## config.mk

```make
export PLATFORM = ihp-sg13g2
export DESIGN_NAME = alu181_nibble_seq
export DESIGN_NICKNAME = d
export VERILOG_FILES = /design/src/rtl/alu181_pkg.sv /design/src/rtl/alu181_slice.sv /design/src/rtl/alu181_nibble_seq.sv
export SDC_FILE = /design/constraint.sdc
export NUM_CORES = 1
export LEC_CHECK = 0
export ABC_AREA = 1
export BUFFER_PORTS_ARGS = -buffer_cell sg13g2_buf_1
export CAP_MARGIN = 10
export CORE_MARGIN = 20
export CORE_UTILIZATION = 49
export DETAILED_ROUTE_END_ITERATION = 8
export PLACE_DENSITY = 0.77
export SLEW_MARGIN = 5
export SYNTH_ARGS = -nofsm -noshare
export SYNTH_HDL_FRONTEND = slang
export SYNTH_SLANG_ARGS = --single-unit
```

## constraint.sdc

```tcl
create_clock -name clk -period 1.1 [get_ports clk]
set_input_delay 0.33 -clock clk [delete_from_list [all_inputs] [get_ports clk]]
set_output_delay 0.33 -clock clk [all_outputs]
set_load 0.01 [all_outputs]
```

## src/rtl/alu181_pkg.sv

```systemverilog
// alu181_pkg: FSM states, command field offsets and common 74181 select codes.
package alu181_pkg;
    typedef enum logic [1:0] {IDLE, OPER, DONE} state_t;
    localparam int CMD_S_LSB = 0;
    localparam int CMD_M     = 4;
    localparam int CMD_CNB   = 5;
    localparam logic [3:0] S_ADD = 4'b1001;
    localparam logic [3:0] S_SUB = 4'b0110;
endpackage

```

## src/rtl/alu181_slice.sv

```systemverilog
// alu181_slice: combinational 74181 4-bit ALU slice, all 32 functions, active-high data.
module alu181_slice (
    input  logic [3:0] a,
    input  logic [3:0] b,
    input  logic [3:0] s,
    input  logic       m,
    input  logic       cnb,
    output logic [3:0] f,
    output logic       cn4b,
    output logic       pb,
    output logic       gb,
    output logic       aeqb
);
    logic [3:0] p, g;
    logic c0, c1, c2, c3, c4;
    assign p  = a | (b & {4{s[0]}}) | (~b & {4{s[1]}});
    assign g  = a & ((b & {4{s[3]}}) | (~b & {4{s[2]}}));
    assign c0 = ~cnb;
    assign c1 = g[0] | (p[0] & c0);
    assign c2 = g[1] | (p[1] & c1);
    assign c3 = g[2] | (p[2] & c2);
    assign c4 = g[3] | (p[3] & c3);
    // logic mode forces every internal carry high, which turns the half-sum into its complement
    assign f    = (p & ~g) ^ ({c3, c2, c1, c0} | {4{m}});
    assign cn4b = ~c4;
    assign pb   = ~&p;
    assign gb   = ~(g[3] | (p[3] & g[2]) | (p[3] & p[2] & g[1]) | (p[3] & p[2] & p[1] & g[0]));
    assign aeqb = &f;
endmodule

```

## src/rtl/alu181_nibble_seq.sv

```systemverilog
// alu181_nibble_seq: nibble-serial 74181 sequencer with valid/ready result handshake.
// Define ALU181_GROUP_PG_EN to build 74182-style group propagate/generate outputs.
module alu181_nibble_seq
    import alu181_pkg::*;
#(
    parameter int NIBBLES = 4
) (
    input  logic                   clk,
    input  logic                   rst_n,
    input  logic                   in_valid,
    output logic                   in_ready,
    input  logic [7:0]             in_data,
    output logic                   out_valid,
    input  logic                   out_ready,
    output logic [4*NIBBLES-1:0]   res_f,
    output logic                   res_coutb,
    output logic                   res_aeqb,
    output logic                   res_pb,
    output logic                   res_gb
);
    localparam int CW = $clog2(NIBBLES) + 1;

    state_t state, state_nx;
    logic [3:0] s_reg, f;
    logic m_reg, carry_reg, aeq_acc, acc, last, cn4b, pb, gb, aeqb;
    logic [CW-1:0] cnt;

    assign in_ready  = state != DONE;
    assign out_valid = state == DONE;
    assign acc       = in_valid & in_ready;
    assign last      = cnt == CW'(NIBBLES - 1);

    alu181_slice u_slice (
        .a    (in_data[3:0]),
        .b    (in_data[7:4]),
        .s    (s_reg),
        .m    (m_reg),
        .cnb  (carry_reg),
        .f    (f),
        .cn4b (cn4b),
        .pb   (pb),
        .gb   (gb),
        .aeqb (aeqb)
    );

    always_comb begin
        state_nx = (state == IDLE && acc)         ? OPER :
                   (state == OPER && acc && last) ? DONE :
                   (state == DONE && out_ready)   ? IDLE : state;
    end

    always_ff @(posedge clk or negedge rst_n) begin
        if (!rst_n) begin
            state     <= IDLE;
            s_reg     <= '0;
            m_reg     <= 1'b0;
            carry_reg <= 1'b1;
            cnt       <= '0;
            aeq_acc   <= 1'b1;
            res_f     <= '0;
            res_coutb <= 1'b1;
            res_aeqb  <= 1'b0;
        end else begin
            state <= state_nx;
            if (state == IDLE && acc) begin
                s_reg     <= in_data[CMD_S_LSB +: 4];
                m_reg     <= in_data[CMD_M];
                carry_reg <= in_data[CMD_CNB];
                cnt       <= '0;
                aeq_acc   <= 1'b1;
            end else if (state == OPER && acc) begin
                res_f[4*cnt +: 4] <= f;
                carry_reg         <= cn4b;
                aeq_acc           <= aeq_acc & aeqb;
                if (last) begin
                    res_coutb <= cn4b;
                    res_aeqb  <= aeq_acc & aeqb;
                end else begin
                    cnt <= cnt + 1'b1;
                end
            end
        end
    end

`ifdef ALU181_GROUP_PG_EN
    logic p_acc, g_acc, p_nx, g_nx;
    assign p_nx = p_acc & ~pb;
    assign g_nx = ~gb | (~pb & g_acc);

    always_ff @(posedge clk or negedge rst_n) begin
        if (!rst_n) begin
            p_acc  <= 1'b1;
            g_acc  <= 1'b0;
            res_pb <= 1'b1;
            res_gb <= 1'b1;
        end else if (state == IDLE && acc) begin
            p_acc <= 1'b1;
            g_acc <= 1'b0;
        end else if (state == OPER && acc) begin
            p_acc <= p_nx;
            g_acc <= g_nx;
            if (last) begin
                res_pb <= ~p_nx;
                res_gb <= ~g_nx;
            end
        end
    end
`else
    logic unused_pg;
    assign unused_pg = pb ^ gb;
    assign res_pb    = 1'b1;
    assign res_gb    = 1'b1;
`endif
endmodule

```

==> impl_metrics.env <==
export IMPL_maxSlewViolCount=0
export IMPL_finalWorstSetupSlack_ns=-0.0349
export IMPL_ioPinCount=34
export IMPL_max_clock_buf_depth=2
export IMPL_cts_tree="built"
export IMPL_drt_pass_1_iters=4
export IMPL_global_route_overflow_total=0
export IMPL_critical_path_top_delay_family="simple AND/OR/NAND/NOR gates"
export IMPL_grt_pass1_vias=1497
export IMPL_ys_ff_latch=30
export IMPL_p_leak_nw=128
export IMPL_route_metal4_wl_um=53
export IMPL_post_place_cell_area_um2=3260
export IMPL_hold_path_class="register to register"
export IMPL_top_signal_layer_used="Metal4"
export IMPL_synth_cell_area_um2=2720
export IMPL_diodes=0
export IMPL_setup_worst_path_class="input port to register"
export IMPL_wirelength_mm=4.95
export IMPL_die_x_um=115
export IMPL_mean_area_per_synthesized_cell_um2=14.9
export IMPL_synth_cell_type_count=24
export IMPL_wirelength_metal2_mm=2.71
export IMPL_cp_data_required_time_ns=1.20
export IMPL_cts_buffers_inserted=9
export IMPL_critical_path_max_stage_delay_ns=0.12
export IMPL_layout_common_cells="sg13g2_buf_1 (67), sg13g2_dfrbpq_1 (26), sg13g2_nor2_1 (23), sg13g2_a21oi_1 (23), sg13g2_nand2_1 (19)"
export IMPL_largest_register_ffs=16
export IMPL_end_kind="register"
export IMPL_achievable_frequency_mhz=881
export IMPL_initial_utilization_pct=51.3
export IMPL_setup_total_negative_slack_ns=-0.0605
export IMPL_chipHeight_um=115
export IMPL_finalHoldViolCount=0
export IMPL_pin_count_of_the_biggest_net_entering_global_routing=9
export IMPL_num_nets_final=278
export IMPL_clkSinkCount=30
export IMPL_result_of_the_run="complete, but fails checks"
export IMPL_nWellTaps=0
export IMPL_synth_yosys_seq_area_share_pct=54.0
export IMPL_ys_warnings_count=1
export IMPL_finalWeightedCongestion=0.504
export IMPL_grt_first_pass_wirelength_mm=8.30
export IMPL_clkSlewWorstSetupHoldPaths_ns=0.04
export IMPL_netlist_instances=183
export IMPL_crit_arrival_ns=1.24
export IMPL_clockRootBuffer="sg13g2_buf_4"
export IMPL_grt_usage_pct=5.86
export IMPL_design_die_area_um2=13100
export IMPL_min_period_over_period_pct=103
export IMPL_vias_per_cell=5.22
export IMPL_deepest_level_of_the_cts_h_tree=3
export IMPL_area_growth_pct=29.4
export IMPL_io_buffer_count=31
export IMPL_setup_repair_after_global_routing_missed_its_margin="yes"
export IMPL_commonest_non_fill_non_tap_cell_in_the_layout="sg13g2_buf_1"
export IMPL_initialDrtViolationCount=51
export IMPL_p_per_area_nw_per_um2=1250
export IMPL_final_area_um2=3520
export IMPL_maxSlewHeadroom_pct=93.4
export IMPL_final_antenna_net_count=0
export IMPL_row_count=19
export IMPL_setup_viol=2
export IMPL_drive_gt1_share_pct=19.2
export IMPL_worst_skew_pair_late_latency_ns=0.22
export IMPL_crit_buf_inv=4
export IMPL_cp_slowest_cell="sg13g2_xor2_1"
export IMPL_path_cells="buf_8, inv_8, nand2_2, nand3_1, buf_1, nand2_2, xor2_1, nand2b_1, nor2_2, nor2b_2, buf_1, nand3_1, nand2_1"
export IMPL_grt_antenna_before_repair=0
export IMPL_coreArea_um2=5310
export IMPL_failed_checks="setup timing"
export IMPL_fin_skew_ns=0.00657
export IMPL_route_metal3_wl_mm=2.19
export IMPL_worst_case_vdd_ir_drop_mv=9.27
export IMPL_critical_path_max_fanout=4
export IMPL_post_dp_hpwl_mm=3.85
export IMPL_period_needed_ns=1.13
export IMPL_wl_per_cell_um=18.6
export IMPL_tightestPinTransition_ns=0.165
export IMPL_fillerInstances=298
export IMPL_detailroute_via_count=1389
export IMPL_drv_fanout=0
export IMPL_crit_path_start_kind="input port"
export IMPL_max_cap_violations=0
export IMPL_drc_errors=0
==> area by class of cell <==
cell class	instances	area, um^2	area share, %
Clock buffer	9	131	3.71
Clock inverter	2	10.9	0.309
Inverter	25	174	4.94
Multi-Input combinational cell	123	1110	31.6
Sequential cell	30	1480	41.9
Tie cell	2	14.5	0.412
Timing Repair Buffer	75	602	17.1
==> where the power goes <==
part,internal [mW],switching [mW]
registers,2.19,0.186
logic,0.607,0.859
clock network,0.303,0.246
==> worst register-to-register path, stage delays in order (launching register included) <==
cell and delay [ns]:
sg13g2_dfrbpq_2 0.19, sg13g2_nand2_2 0.03, sg13g2_nand3_1 0.10, sg13g2_buf_1 0.10, sg13g2_nand2_2 0.04, sg13g2_xor2_1 0.12
sg13g2_nand2b_1 0.09, sg13g2_nor2_2 0.06, sg13g2_nor2b_2 0.11, sg13g2_buf_1 0.08, sg13g2_nand3_1 0.07, sg13g2_nand2_1 0.04
==> routing by layer <==
| metal | global-route usage [%] | vias up |
|---|---|---|
| Metal1 | - | 779 |
| Metal2 | 14.9 | 596 |
| Metal3 | 9.25 | 14 |
| Metal4 | 0 | 0 |
| Metal5 | 0 | - |
==> per-stage QoR <==
stage                     hold WS, ns  instances  power, mW  setup slack (ns)  utilization [%]
final                           0.291        266       4.39           -0.0349             66.4
after global routing            0.297        266       4.71            -0.113             66.4
after CTS                       0.293        265       4.35           0.00442             65.2
after detailed placement        0.282        249       3.75            -0.333             61.4
after global placement          0.288        249       3.71            -0.260             61.4
after floorplan                 0.269        184       3.16           -0.0608                -
==> cell families after synthesis <==
family,Yosys count,share of synthesized area [%]
xor gates and xnor gates,2,1.07
other,1,0.266
DFF,30,54.0
buffers and inverters,29,6.66
and+or+nand+nor,82,24.7
AOI/OAI and AO/OA,39,13.3
==> cells in the mapped netlist (all sizes together) <==
master / number / area share [%]
dfrbpq: 30 / 54
nor2: 26 / 7.2
buf: 4 / 1.1
nand2: 34 / 9.6
and2: 1 / 0.33
xor2: 1 / 0.53
nor2b: 2 / 0.80
nor3: 1 / 0.33
nand2b: 3 / 1.0
inv: 25 / 5.5
o21ai: 13 / 4.3
xnor2: 1 / 0.53
nand3: 8 / 2.7
a21oi: 25 / 8.5
nand4: 7 / 2.8
a21o: 1 / 0.47
tiehi: 1 / 0.27
==> path summary, 6_finish.rpt <==
path                             from       end  slack, ns  cells after the start
max reg2reg                  s_reg[1]  res_aeqb      -0.03                     11
min in group asynchronous       rst_n  s_reg[0]       0.31                      1
min reg2reg                  res_aeqb  res_aeqb       0.29                      2
min                          res_aeqb  res_aeqb       0.29                      2
max                        in_data[4]  res_aeqb      -0.03                     13
max in group asynchronous       rst_n  res_f[5]       0.47                      3
==> timing repair <==
item | in CTS | in global routing
setup endpoints to repair | 12 | 20
hold buffers | 0 | 0
pin swaps | 9 | 3
resized for setup | 6 | 17
setup buffers | 5 | 3
gates cloned | 0 | 0
Power figures use the tool's default switching activity.
